**src/rtl/serial_add_ctrl.sv**
```systemverilog
// serial_add_ctrl: bit-serial WIDTH-bit adder/subtractor sequencing a single full-adder cell
// Ports: clk, rst_n (async, active-low)
//   in_valid_i/in_ready_o, a_i, b_i, sub_i   operand handshake (sub_i: A + ~B + 1)
//   out_valid_o/out_ready_i                  result handshake
//   result_o, carry_out_o, overflow_o, zero_o  sum and flags, held outside DONE
//   busy_o                                   operation in RUN or DONE
module fulladder (
  input  logic a_i,
  input  logic b_i,
  input  logic c_i,
  output logic s_o,
  output logic c_o
);
  assign s_o = a_i ^ b_i ^ c_i;
  assign c_o = (a_i & b_i) | (c_i & (a_i ^ b_i));
endmodule

module serial_add_ctrl #(
  parameter int WIDTH = 64
) (
  input  logic             clk,
  input  logic             rst_n,
  input  logic             in_valid_i,
  output logic             in_ready_o,
  input  logic [WIDTH-1:0] a_i,
  input  logic [WIDTH-1:0] b_i,
  input  logic             sub_i,
  output logic             out_valid_o,
  input  logic             out_ready_i,
  output logic [WIDTH-1:0] result_o,
  output logic             carry_out_o,
  output logic             overflow_o,
  output logic             zero_o,
  output logic             busy_o
);
  localparam int CW = $clog2(WIDTH);
  localparam logic [CW-1:0] LAST = CW'(WIDTH - 1);
  localparam logic [CW-1:0] PEN = CW'(WIDTH - 2);
  typedef enum logic [1:0] {IDLE, RUN, DONE} state_t;
  state_t state_q, state_d;
  logic [WIDTH-1:0] a_q, a_d, b_q, b_d, res_q, res_d, result_q, result_d;
  logic carry_q, carry_d, cmsb_q, cmsb_d, co_q, co_d, ov_q, ov_d, z_q, z_d;
  logic [CW-1:0] cnt_q, cnt_d, cnt_inc;
  logic fa_s, fa_co, c;
  fulladder u_fa (.a_i(a_q[0]), .b_i(b_q[0]), .c_i(carry_q), .s_o(fa_s), .c_o(fa_co));
  always_comb begin
    c = 1'b1;
    cnt_inc = cnt_q;
    for (int i = 0; i < CW; i++) begin
      cnt_inc[i] = cnt_q[i] ^ c;
      c = c & cnt_q[i];
    end
  end
  always_comb begin
    state_d = state_q;
    a_d = a_q;
    b_d = b_q;
    res_d = res_q;
    carry_d = carry_q;
    cmsb_d = cmsb_q;
    cnt_d = cnt_q;
    result_d = result_q;
    co_d = co_q;
    ov_d = ov_q;
    z_d = z_q;
    if (state_q == IDLE && in_valid_i) begin
      state_d = RUN;
      a_d = a_i;
      b_d = sub_i ? ~b_i : b_i;
      carry_d = sub_i;
      cnt_d = '0;
    end else if (state_q == RUN) begin
      a_d = a_q >> 1;
      b_d = b_q >> 1;
      res_d = {fa_s, res_q[WIDTH-1:1]};
      carry_d = fa_co;
      cnt_d = cnt_inc;
      cmsb_d = (cnt_q == PEN) ? fa_co : cmsb_q;
      if (cnt_q == LAST) begin
        state_d = DONE;
        result_d = res_d;
        co_d = fa_co;
        ov_d = cmsb_q ^ fa_co;
        z_d = ~|res_d;
      end
    end else if (state_q == DONE && out_ready_i) begin
      state_d = IDLE;
    end
  end
  always_ff @(posedge clk or negedge rst_n) begin
    if (!rst_n) begin
      state_q <= IDLE;
      a_q <= '0;
      b_q <= '0;
      res_q <= '0;
      carry_q <= 1'b0;
      cmsb_q <= 1'b0;
      cnt_q <= '0;
      result_q <= '0;
      co_q <= 1'b0;
      ov_q <= 1'b0;
      z_q <= 1'b0;
    end else begin
      state_q <= state_d;
      a_q <= a_d;
      b_q <= b_d;
      res_q <= res_d;
      carry_q <= carry_d;
      cmsb_q <= cmsb_d;
      cnt_q <= cnt_d;
      result_q <= result_d;
      co_q <= co_d;
      ov_q <= ov_d;
      z_q <= z_d;
    end
  end
  assign in_ready_o = state_q == IDLE;
  assign out_valid_o = state_q == DONE;
  assign busy_o = state_q != IDLE;
  assign result_o = result_q;
  assign carry_out_o = co_q;
  assign overflow_o = ov_q;
  assign zero_o = z_q;
endmodule
```
**config.mk**
```make
export PLATFORM = ihp-sg13g2
export DESIGN_NAME = serial_add_ctrl
export DESIGN_NICKNAME = d
export VERILOG_FILES = /design/src/rtl/serial_add_ctrl.sv
export SDC_FILE = /design/constraint.sdc
export NUM_CORES = 1
export LEC_CHECK = 0
export BUFFER_PORTS_ARGS = -buffer_cell sg13g2_buf_2
export CAP_MARGIN = 20
export CORE_ASPECT_RATIO = 0.75
export CORE_MARGIN = 22
export CORE_UTILIZATION = 25
export DETAILED_ROUTE_END_ITERATION = 10
export PLACE_DENSITY = 0.52
export SYNTH_ARGS = -nofsm -noshare
export SYNTH_HDL_FRONTEND = slang
export SYNTH_HIERARCHICAL = 1
export SYNTH_SLANG_ARGS = --single-unit
```
**constraint.sdc**
```tcl
create_clock -name clk -period 1.12 [get_ports clk]
set_input_delay 0.224 -clock clk [delete_from_list [all_inputs] [get_ports clk]]
set_output_delay 0.224 -clock clk [all_outputs]
set_load 0.01 [all_outputs]
```
After elaboration in Yosys (flattened, before gate mapping)
Cells that the tools add are included.

Memory bits (writable): 0. Output and inout port bits: 70. Word-level logic and storage cells: 59. Bits in latches: 0. Register bits: 269. Memory bits (read-only): 0. Memories kept: 0.

Reductions and logical operators: 12. Divide/modulo/power cells: 0. $mul: 0. Shift-type cells: 0. Bitwise operators: 18. Equal/unequal tests: 5. Add/subtract/negate cells: 0. Order comparisons: 0. Mux-type cells: 13.

Operator list (number): $mux W64 (5); $not A64 Y64 (1); $reduce_or A64 Y1 (1); $eq A6 B6 Y1 const B (2); $mux W6 (2); $mux W2 (4); $xor A1 B1 Y1 (8); $and A1 B1 Y1 (6); $reduce_and A3 Y1 (2); $reduce_and A2 Y1 (2); $reduce_bool A2 Y1 (2); $ne A3 B2 Y1 const B (1); $reduce_bool A3 Y1 (1); $eq A2 B1 Y1 const B (1); $eq A2 B2 Y1 const B (1); $logic_and A1 B1 Y1 (2); $logic_not A2 Y1 (1); $mux W1 (2); $not A1 Y1 (2); $logic_not A1 Y1 (1); $or A1 B1 Y1 (1).

Logic depth before layout (Yosys ltp)
Gate-level depths: netlist (run 1).

Depth after elaboration: 7. Depth in mapped cells: 7. Mapped depth without buffers: 6.

By module
The synthesis (run 1) kept the hierarchy.

By module, submodules not included: serial_add_ctrl (area each 22033.5 µm², instances 1, cells an instance 978); fulladder (area each 52.6 µm², instances 1, cells an instance 5).

Worst setup path after synthesis (run 1)
OpenSTA, ideal clock, no wires.

Path type: register to register. Start point: register b_q[0]. End point: register z_q, in the netlist zero_o. Buffers on the path: 0. Data required time: 1.001 ns. Setup slack: 0.053 ns. Clock period less this slack: 1.067 ns. Setup time: 0.119 ns. Arrival: 0.948 ns. Stages on the path, launching flop included: 7. Path through: dfrbpq_1 -> xnor2_1 -> xnor2_1 -> nor4_1 -> nand4_1 -> nor4_1 -> mux2_1.

Word-level cells in the longest chain between the ends: 4.

RTL lines: from (decl) (line 41) `logic [WIDTH-1:0] a_q, a_d, b_q, b_d, res_q, res_d, result_q, result_d;`; from (signal assigned) (line 94) `b_q <= '0;`; from (signal assigned) (line 106) `b_q <= b_d;`; $xor A1 B1 Y1 (2 in series) (line 14) `assign s_o = a_i ^ b_i ^ c_i;`; via fa_s (line 44) `logic fa_s, fa_co, c;`; $reduce_or A64 Y1 (line 84) `z_d = ~|res_d;`; $logic_not A1 Y1 (line 84); to (signal assigned) (line 114) `z_q <= z_d;`; to (decl) (line 42) `logic carry_q, carry_d, cmsb_q, cmsb_d, co_q, co_d, ov_q, ov_d, z_q, z_d;`.

The timed path passes the listed nets, and every way through them passes these cells. A chain may end at the register's enable or synchronous reset.

Worst setup path in the final report (run 1)
Start point: register res_q[55]. End point: register z_q, in the netlist zero_o.

Word-level cells in the longest chain between the ends: 2.

RTL lines: from (decl) (line 41); from (signal assigned) (line 107) `res_q <= res_d;`; $reduce_or A64 Y1 (line 84); $logic_not A1 Y1 (line 84).

Every way passes these cells.

==> results of run 1 <==
==> worst paths after layout <==
| kind | slack, ns | to | depth (start not counted) | from |
|---|---|---|---|---|
| setup / recovery | 0.02 | zero_o$_DFFE_PN0P_ | 5 | res_q[55]$_DFFE_PN0P_ |
| setup reg to reg | 0.02 | zero_o$_DFFE_PN0P_ | 5 | res_q[55]$_DFFE_PN0P_ |
| hold / removal | 0.16 | b_q[16]$_DFFE_PN0P_ | 3 | b_i[16] |
| hold reg to reg | 0.29 | a_q[48]$_DFFE_PN0P_ | 2 | a_q[48]$_DFFE_PN0P_ |
| min in group asynchronous | 0.34 | result_o[45]$_DFFE_PN0P_ | 3 | rst_n |
| max in group asynchronous | 0.51 | result_o[40]$_DFFE_PN0P_ | 4 | rst_n |
==> state kept, by name (all words and copies together) (netlist names) <==
name         cells
b_q             64
carry_q          1
zero_o           1
carry_out_o      1
overflow_o       1
res_q           63
result_o        64
state_q          2
cmsb_q           1
cnt_q            6
a_q             64
==> kinds of logic (layout without fill, tap and decap cells) <==
family | count (synthesis) | after routing | share of synthesized area
AO/OA/AOI/OAI | 200 | 200 | 0.0875
XOR/XNOR | 70 | 70 | 0.0460
buffers and inverters | 139 | 581 | 0.0697
flip-flops | 268 | 268 | 0.594
multiplexers | 194 | 194 | 0.159
AND/OR/NAND/NOR | 112 | 112 | 0.0430
==> synthesized netlist by cell type, drive strengths merged <==
library cell,n
a21oi,5
xnor2,68
nor2b,2
and3,1
a21o,1
nor4,17
buf,71
nand2b,2
xor2,2
nand4,6
and4,2
dfrbpq,268
inv,68
nor2,9
a22oi,64
nand3,5
and2,2
mux2,194
o21ai,130
nand2,66
==> routing by layer <==
layer	global-route usage	share of wire
Metal2	0.134	0.58
Metal3	0.0825	0.41
Metal4	0.000219	0.0073
Metal5	0	0.000084
==> through the flow <==
stage / power (mW) / instance area, um^2
after floorplan: 20.0 / 22100
after global placement: 21.6 / 25500
after detailed placement: 21.7 / 25500
after CTS: 31.2 / 27800
after global routing: 32.3 / 28300
final: 31.0 / 28300
==> critical path: cells and delay by family, from the launching register on <==
family,cells,cell delay (ns)
flip-flops,1,0.19
buffers and inverters,1,0.13
AND/OR/NAND/NOR,3,0.54
multiplexers,1,0.12
==> power breakdown <==
group | internal (mW) | switching [mW] | total [mW]
Combinational | 2.48 | 2.17 | 4.65
Clock | 6.37 | 3.05 | 9.42
Sequential | 16.2 | 0.808 | 17.0
==> what timing repair did <==
item                                    in CTS  in global routing
setup buffers                                1                  6
hold buffers                                 0                  0
endpoints found under the setup margin      63                118
resized for setup                            9                 50
pin swaps                                    6                  7
endpoints found under the hold margin        0                  0
==> layout make-up <==
cell class	count	area [um^2]	area share
Inverter	68	376	0.0133
Clock inverter	1	10.9	0.000384
Sequential cell	268	13100	0.464
Timing Repair Buffer	463	5140	0.181
Clock buffer	49	2220	0.0784
Multi-Input combinational cell	576	7460	0.263
==> out/qor.yml, run 1 <==
clockBufferDepth: 3
wl_metal2_um: 27800
cts_tree: "built"
cp_max_fo: 2
grt_pass1_wl_um: 70800
min_path_type: "input port to flip-flop"
wl_metal4_um: 348
drv_fanout: 0
dp_cells: 1369
dp_hpwl_um: 38200
finalMaxSlewViolations: 0
fin_util: 0.327
yosysWarnings: 4
ios: 203
max_clock_freq_mhz: 906
n_tap_cell: 0
die-area_um2: 117000
layout_common_cells: "dfrbpq_1 (264), buf_2 (251), mux2_1 (194)"
fin_setup_tns_ns: 0
grtUsageTotal: 0.0529
fin_cells: 1425
cts_max_level: 3
portBuffers: 202
start_util: 0.254
clock_sinks: 268
layout.nets: 1553
antenna_found_initial: 0
fillerInstances: 5475
worst_pin_slew_ns: 0.232
seq_area_frac_synth: 0.594
synth.avg_cell_area_um2: 22.5
synth_seq_cells: 268
gp_congestion: 0.470
fin_skew_ns: 0.00646
syn_to_final_growth_pct: 28.3
setup_viol: 0
vias: 8364
die_x_um: 387
setup_ws_ns: 0.0168
wl_metal3_um: 19700
worstSetupEndpointType: "flip-flop"
synth_nets: 1116
worstPathCellList: "nor4_1 > buf_2 > nand4_1 > nor4_2 > mux2_1"
antenna-diode-count: 0
drive_above_1_share: 0.274
fp.dieH_um: 301
status: "completed"
vdd.ir_drop.worst_v: 0.0114
rows: 67
clk_pin_slew_ns: 0.03
grt_start_max_net_pins: 9
ant_nets: 0
drc: 0
first_pass_iters: 4
power.leakage_nw: 3890
synth_top_cell_by_area: "dfrbpq_1"
max_stage_delay_ns: 0.20
pre_cts_ws_ns: -0.111
cp.required_ns: 1.27
synthCells: 983
rsz0062_at_grt: "yes"
maxCapViolCount: 0
whs_ns: 0.157
yosysUniqueCellTypes: 27
clkLatencyLatePin_ns: 0.27
overflow: 0
layout_min_cycle_time_ns: 1.10
critPathLaunchType: "flip-flop"
fin_crit_sh: 0.985
synth_area_leaders: "dfrbpq_1 (59%), mux2_1 (16%), o21ai_1 (5.3%)"
power.density_nw_per_um2: 1100
first_iter_violations: 283
cp.arrival_ns: 1.25
path_class: "flip-flop to flip-flop"
final_common_cell: "dfrbpq_1"
grt_pass1_vias: 9418
synth.cell_area_um2: 22100
critical-path-slowest-cell: "nand4_1"
cts_root_buf: "buf_16"
hold_viol_final: 0
slew_headroom: 0.908
cts_buffers: 43
routed_wl_um: 47900
synth_top_area_share: 0.594
coreArea_um2: 86800
wl_per_cell_um: 33.6
via_per_inst: 5.87
(Power assumes the default switching activity.)
==> run 2, diff against run 1 <==
--- a/config.mk
+++ b/config.mk
@@ -10,7 +10,7 @@
 export CORE_ASPECT_RATIO = 0.75
 export CORE_MARGIN = 22
-export CORE_UTILIZATION = 25
+export CORE_UTILIZATION = 51
 export DETAILED_ROUTE_END_ITERATION = 10
-export PLACE_DENSITY = 0.52
+export PLACE_DENSITY = 0.87
 export SYNTH_ARGS = -nofsm -noshare
 export SYNTH_HDL_FRONTEND = slang
==> constraint.sdc (replaced) <==
create_clock -name clk -period 1.12 [get_ports clk]
set_input_delay 0.056 -clock clk [delete_from_list [all_inputs] [get_ports clk]]
set_output_delay 0.056 -clock clk [all_outputs]
set_load 0.01 [all_outputs]
==> run 2 against run 1 <==
Net effect: the run now ends with setup timing unresolved; largest power group unchanged; clock power is 8.2% lower; sequential power about the same; cell count rose by 5.7%; global-route usage up 4.6 points; total power decreased by 0.94%; worst setup slack worse by 0.063 ns; critical path type unchanged; hold slack worse by 0.14 ns; non-clock buffer count up 81; combinational power increased by 8.4%; via count rose by 12%; largest cell class unchanged.
==> out/qor.yml, run 2 (same netlist as run 1, synthesis figures left out) <==
drive_above_1_share: 0.250  # was 0.274
multi_input_area_um2: 7470  # was 7460 um^2
ff_latch_area_um2: 13100  # unchanged
cts_max_level: 3  # unchanged
min_path_type: "input port to flip-flop"  # unchanged
ios: 203  # unchanged
fin_setup_tns_ns: -0.225  # was 0 ns
cp.required_ns: 1.31  # was 1.27 ns
fin_cells: 1506  # was 1425
final_common_cell: "dfrbpq_1"  # unchanged
fin_crit_sh: 1.04  # was 0.985
coreArea_um2: 42600  # was 86800 um^2
drc: 0  # unchanged
power.leakage_nw: 1140  # was 3890 nW
startpoint: "res_q[38]$_DFFE_PN0P_"  # was res_q[55]$_DFFE_PN0P_
rows: 47  # was 67
fin_util: 0.695  # was 0.327
ant_nets: 0  # unchanged
rsz0062_at_grt: "yes"  # unchanged
pre_cts_ws_ns: -0.0586  # was -0.111 ns
hold_path_depth: 3  # unchanged
path_class: "flip-flop to flip-flop"  # unchanged
status: "finished, violations left"  # was completed
overflow: 0  # unchanged
fin_skew_ns: 0.00898  # was 0.00646 ns
gp_congestion: 0.536  # was 0.470
cp.arrival_ns: 1.35  # was 1.25 ns
setup.worst_path.end: "zero_o$_DFFE_PN0P_"  # unchanged
clkLatencyLatePin_ns: 0.31  # was 0.27 ns
worst_pin_slew_ns: 0.302  # was 0.232 ns
routed_wl_um: 49000  # was 47900 um
fillerInstances: 1613  # was 5475
finalMaxSlewViolations: 0  # unchanged
worstSetupEndpointType: "flip-flop"  # unchanged
critical-path-slowest-cell: "nand4_1"  # unchanged
cts_buffers: 43  # unchanged
n_tap_cell: 0  # unchanged
syn_to_final_growth_pct: 34.1  # was 28.3%
maxCapViolCount: 0  # unchanged
antenna-diode-count: 0  # unchanged
first_pass_iters: 4  # unchanged
hold_viol_final: 0  # unchanged
wl_metal3_um: 19400  # was 19700 um
clockBufferDepth: 3  # unchanged
portBuffers: 202  # unchanged
cp_num_cells: 4  # was 5
r2r-start: "res_q[38]$_DFFE_PN0P_"  # was res_q[55]$_DFFE_PN0P_
max_clock_freq_mhz: 857  # was 906 MHz
r2r_slack_ns: -0.05  # was 0.02 ns
critPathLaunchType: "flip-flop"  # unchanged
start_util: 0.518  # was 0.254
max_stage_delay_ns: 0.28  # was 0.20 ns
cp_max_fo: 4  # was 2
grtUsageTotal: 0.0985  # was 0.0529
wl_metal2_um: 27800  # about the same
violations: "setup timing"
slew_headroom: 0.880  # was 0.908
fp.dieH_um: 224  # was 301 um
grt_pass1_vias: 9712  # was 9418
cts_root_buf: "buf_8"  # was buf_16
clock_sinks: 268  # unchanged
drv_fanout: 0  # unchanged
die_x_um: 284  # was 387 um
vias: 9389  # was 8364
layout_common_cells: "dfrbpq_1 (264), buf_2 (247), mux2_1 (194)"  # was dfrbpq_1 (264), buf_2 (251), mux2_1 (194)
critPathMostFrequentCell: "nor4_2"
dp_cells: 1318  # was 1369
whs_ns: 0.0191  # was 0.157 ns
layout.nets: 1634  # was 1553
wl_per_cell_um: 32.5  # was 33.6 um
layout_min_cycle_time_ns: 1.17  # was 1.10 ns
reg2reg_depth: 4  # was 5
critPathTopFamily: "simple AND/OR/NAND/NOR gates"  # unchanged
dp_hpwl_um: 33200  # was 38200 um
die-area_um2: 63700  # was 117000 um^2
worstPathCellList: "nor4_2 > nand4_1 > nor4_2 > mux2_1"  # was nor4_1 > buf_2 > nand4_1 > nor4_2 > mux2_1
grt_start_max_net_pins: 9  # unchanged
path_buf_inv: 0  # was 1
wl_metal4_um: 1790  # was 348 um
clk_pin_slew_ns: 0.02  # was 0.03 ns
vdd.ir_drop.worst_v: 0.0231  # was 0.0114 V
reg2reg_to: "zero_o$_DFFE_PN0P_"  # unchanged
setup_viol: 24  # was 0
first_iter_violations: 670  # was 283
via_per_inst: 6.23  # was 5.87
grt_pass1_wl_um: 73500  # was 70800 um
setup_ws_ns: -0.0462  # was 0.0168 ns
antenna_found_initial: 0  # unchanged
cts_tree: "built"  # unchanged
power.density_nw_per_um2: 1040  # was 1100 nW/um^2
[run 2: cell types whose count changed in the layout (fill, tap and decap cells not counted), sizes merged]
cell,delta
dlygate4sd3,+125
buf,-44
[run 2: worst min-delay path by stage]
stage / from / end / slack [ns]
after floorplan: rst_n / a_q[0]$_DFFE_PN0P_ / 0.15
after global placement: a_i[63] / a_q[63]$_DFFE_PN0P_ / 0.26
after detailed placement: a_i[63] / a_q[63]$_DFFE_PN0P_ / 0.26
after CTS: b_i[62] / b_q[62]$_DFFE_PN0P_ / 0.00007
after global routing: b_i[9] / b_q[9]$_DFFE_PN0P_ / 0.003
final: b_i[9] / b_q[9]$_DFFE_PN0P_ / 0.02
[run 2: power breakdown]
group	internal, mW	switching (mW)	total (mW)
registers	16.1	0.913	17.1
logic	2.65	2.38	5.04
clock network	5.76	2.88	8.65
total	24.6	6.18	30.7
[run 2: area by class of cell]
class	instances	share of cell area
Clock buffer	49	0.0684
Timing Repair Buffer	544	0.223
Inverter	68	0.0125
Sequential cell	268	0.444
Clock inverter	1	0.000368
Multi-Input combinational cell	576	0.252
[run 2: tightest hold or removal path: stages]
cell,delay [ns]
buf_2,0.07
xnor2_1,0.10
o21ai_1,0.06
[run 2: per-layer routing]
| layer | vias up | part of all wire | GRT usage |
|---|---|---|---|
| Metal5 | - | 0 | 0 |
| Metal1 | 4677 | - | - |
| Metal4 | 0 | 0.037 | 0.00234 |
| Metal3 | 280 | 0.40 | 0.142 |
| Metal2 | 4432 | 0.57 | 0.263 |
[run 2: through the flow]
step / area [um^2] / total power [mW]
2_1_floorplan: 22100 / 20.0
3_3_place_gp: 25100 / 21.3
3_5_place_dp: 25100 / 21.6
4_1_cts: 29400 / 30.4
5_1_grt: 29600 / 31.8
6_report: 29600 / 30.7
[run 2: repair_timing]
| action | 4_1_cts | 5_1_grt |
|---|---|---|
| setup endpoints to repair | 46 | 153 |
| pin swaps | 5 | 7 |
| gates resized for setup | 9 | 28 |
| endpoints found under the hold margin | 125 | 0 |
| setup buffers | 5 | 8 |
| hold buffers | 125 | 0 |
==> run 3, diff against run 2 <==
- SYNTH_HIERARCHICAL: 1 -> not set
==> run 3 against run 2 <==
Net effect: non-clock buffer count decreased by 53; highest routed layer is now Metal5; final area decreased by 6.0%; synthesized cell count increased by 0.51%; the flow now finishes without violations.
==> out/qor.yml, run 3 <==
status: "completed"  # was finished, violations left
fin_setup_tns_ns: 0  # was -0.225 ns
path_buf_inv: 2  # was 0
synth_area_leaders: "dfrbpq_1 (62%), mux2_1 (11%), a22oi_1 (6.6%)"  # was dfrbpq_1 (59%), mux2_1 (16%), o21ai_1 (5.3%)
grt_pass1_vias: 9737  # was 9712
synth_seq_cells: 268  # unchanged
intPower_mw: 19.0  # was 24.6 mW
critical-path-slowest-cell: "dfrbpq_2"  # was nand4_1
cp_max_fo: 8  # was 4
seqPwrFrac: 0.581  # was 0.555
max_clock_freq_mhz: 908  # was 857 MHz
vdd.ir_drop.worst_v: 0.0102  # was 0.0231 V
p_sw_mw: 3.19  # was 6.18 mW
die_x_um: 279  # was 284 um
ys.flop_type: "dfrbpq_1"  # unchanged
worstSetupEndpointType: "flip-flop"  # unchanged
antenna_found_initial: 0  # unchanged
reg2reg_depth: 6  # was 4
setup_ws_ns: 0.0181  # was -0.0462 ns
wl_per_cell_um: 33.9  # was 32.5 um
layout.nets: 1586  # was 1634
startpoint: "state_q[0]$_DFFE_PN0P_"  # was res_q[38]$_DFFE_PN0P_
maxCapViolCount: 0  # unchanged
via_per_inst: 6.50  # was 6.23
ant_nets: 0  # unchanged
rsz0062_at_grt: "yes"  # unchanged
yosysWarnings: 1  # was 4
clk_pin_slew_ns: 0.03  # was 0.02 ns
die-area_um2: 61500  # was 63700 um^2
worstPathCellList: "nor2_2 > and2_2 > buf_4 > buf_4 > a22oi_1 > o21ai_1"  # was nor4_2 > nand4_1 > nor4_2 > mux2_1
power_frac_clock: 0.388  # was 0.281
finalMaxSlewViolations: 0  # unchanged
min_path_type: "input port to flip-flop"  # unchanged
cts_buffers: 43  # unchanged
hold_path_depth: 4  # was 3
slew_headroom: 0.903  # was 0.880
drv_fanout: 0  # unchanged
path_class: "flip-flop to flip-flop"  # unchanged
cts_tree: "built"  # unchanged
cp.required_ns: 1.27  # was 1.31 ns
syn_to_final_growth_pct: 31.7  # was 34.1%
coreArea_um2: 40800  # was 42600 um^2
yosysUniqueCellTypes: 29  # was 27
clkLatencyLatePin_ns: 0.30  # was 0.31 ns
synthCells: 988  # was 983
critPathLaunchType: "flip-flop"  # unchanged
layout_common_cells: "dfrbpq_1 (266), buf_2 (243), inv_1 (133)"  # was dfrbpq_1 (264), buf_2 (247), mux2_1 (194)
first_iter_violations: 710  # was 670
synth.avg_cell_area_um2: 21.4  # was 22.5 um^2
drive_above_1_share: 0.243  # was 0.250
gp_congestion: 0.583  # was 0.536
r2r_slack_ns: 0.02  # was -0.05 ns
sw_frac_of_total: 0.144  # was 0.201
synth_top_area_share: 0.621  # was 0.594
vias: 9476  # was 9389
grtUsageTotal: 0.103  # was 0.0985
hold_viol_final: 0  # unchanged
routed_wl_um: 49500  # was 49000 um
synthMostInstantiatedCell: "dfrbpq_1"  # unchanged
seq_area_frac_synth: 0.621  # was 0.594
portBuffers: 202  # unchanged
clock_sinks: 268  # unchanged
synth_common_cells: "dfrbpq_1 (268), inv_1 (133), o21ai_1 (132)"  # was dfrbpq_1 (268), mux2_1 (194), o21ai_1 (130)
first_pass_iters: 5  # was 4
final_common_cell: "dfrbpq_1"  # unchanged
wl_metal3_um: 20700  # was 19400 um
fin_skew_ns: 0.00826  # was 0.00898 ns
setup_viol: 0  # was 24
cp_num_cells: 6  # was 4
start_util: 0.518  # about the same
synth.cell_area_um2: 21100  # was 22100 um^2
critPathTopFamily: "buffers and inverters"  # was simple AND/OR/NAND/NOR gates
pre_cts_ws_ns: -0.0271  # was -0.0586 ns
layout_min_cycle_time_ns: 1.10  # was 1.17 ns
wl_metal2_um: 25500  # was 27800 um
clockBufferDepth: 3  # unchanged
pwr-share-comb: 0.031  # was 0.164
fin_crit_sh: 0.984  # was 1.04
cts_max_level: 3  # unchanged
synth_top_cell_by_area: "dfrbpq_1"  # unchanged
setup.worst_path.end: "a_q[43]$_DFFE_PN0P_"  # was zero_o$_DFFE_PN0P_
max_stage_delay_ns: 0.20  # was 0.28 ns
power.leakage_nw: 1090  # was 1140 nW
n_tap_cell: 0  # unchanged
power.density_nw_per_um2: 799  # was 1040 nW/um^2
grt_pass1_wl_um: 73500  # about the same
r2r-start: "state_q[0]$_DFFE_PN0P_"  # was res_q[38]$_DFFE_PN0P_
rows: 46  # was 47
overflow: 0  # unchanged
cp.arrival_ns: 1.25  # was 1.35 ns
cts_root_buf: "buf_8"  # unchanged
drc: 0  # unchanged
fp.dieH_um: 220  # was 224 um
worst_pin_slew_ns: 0.244  # was 0.302 ns
critPathMostFrequentCell: "buf_4"  # was nor4_2
dp_hpwl_um: 33600  # was 33200 um
synth_nets: 1121  # was 1116
grt_start_max_net_pins: 9  # unchanged
antenna-diode-count: 0  # unchanged
wl_metal4_um: 3130  # was 1790 um
reg2reg_to: "a_q[43]$_DFFE_PN0P_"  # was zero_o$_DFFE_PN0P_
ios: 203  # unchanged
==> run 3: changes by cell type after synthesis, sizes merged, moves of 2 or more <==
cell / delta
xor2: +62
a22oi: +64
nand2: -60
o21ai: +2
xnor2: -62
nand3: -3
nor3: +2
inv: +65
mux2: -65
==> run 3: per-stage QoR <==
stage                util  hold WS, ns  power [mW]  area, um^2  std cells
global route        0.682       0.0152        22.7       27800       1458
global placement    0.599        0.250        13.5       24400       1333
finish              0.682       0.0248        22.2       27800       1458
CTS                 0.676      0.00209        22.2       27600       1450
floorplan               -        0.153        13.2       21100        988
detailed placement  0.599        0.265        13.5       24400       1333
==> run 3: kinds of logic (layout without fill, tap and decap cells) <==
group | count (synthesis) | count (layout) | share of synthesized area
AO/OA/AOI/OAI | 266 | 266 | 0.125
XOR/XNOR | 70 | 70 | 0.0481
buffers and inverters | 204 | 674 | 0.0706
flip-flops | 268 | 268 | 0.621
multiplexers | 129 | 129 | 0.111
AND/OR/NAND/NOR | 51 | 51 | 0.0242
==> run 3: area by class of cell <==
class,instances,area [um^2]
sequential,268,13100
fill,1624,13000
multi-input combinational,516,6590
timing repair buffer,491,5350
clock buffer,49,2030
inverter,133,724
clock inverter,1,10.9
==> run 3: worst min path at each step <==
stage | start | to | slack (ns)
2_1_floorplan | rst_n | a_q[0]$_DFFE_PN0P_ | 0.15
3_3_place_gp | a_i[63] | a_q[63]$_DFFE_PN0P_ | 0.25
3_5_place_dp | a_i[10] | a_q[10]$_DFFE_PN0P_ | 0.26
4_1_cts | b_i[21] | b_q[21]$_DFFE_PN0P_ | 0.002
5_1_grt | b_i[5] | b_q[5]$_DFFE_PN0P_ | 0.02
6_report | b_i[18] | b_q[18]$_DFFE_PN0P_ | 0.02
==> run 3: worst reg2reg max path: stages (launching register included) <==
cell and delay [ns]:
dfrbpq_2 0.20, nor2_2 0.09, and2_2 0.17, buf_4 0.15
buf_4 0.14, a22oi_1 0.12, o21ai_1 0.09
==> run 3: what timing repair did <==
item / CTS / global route
pin swaps: 1 / 5
endpoints found under the hold margin: 67 / 0
setup buffers: 0 / 8
resized for setup: 4 / 26
hold buffers: 67 / 0
endpoints found under the setup margin: 45 / 152
==> run 3: per-layer routing <==
layer   GRT usage  share of wire  vias up
Metal1          -              -     4610
Metal2      0.261           0.52     4455
Metal5   0.000898         0.0026        -
Metal4     0.0104          0.063        8
Metal3      0.154           0.42      403
==> run 3: power by group through the flow <==
stage | logic [mW] | clock network, mW | registers, mW
final | 0.697 | 8.63 | 12.9
after global routing | 0.740 | 9.00 | 12.9
after CTS | 0.672 | 8.62 | 12.9
after detailed placement | 0.525 | 0 | 13.0
after global placement | 0.514 | 0 | 13.0
after floorplan | 0.133 | 0 | 13.0
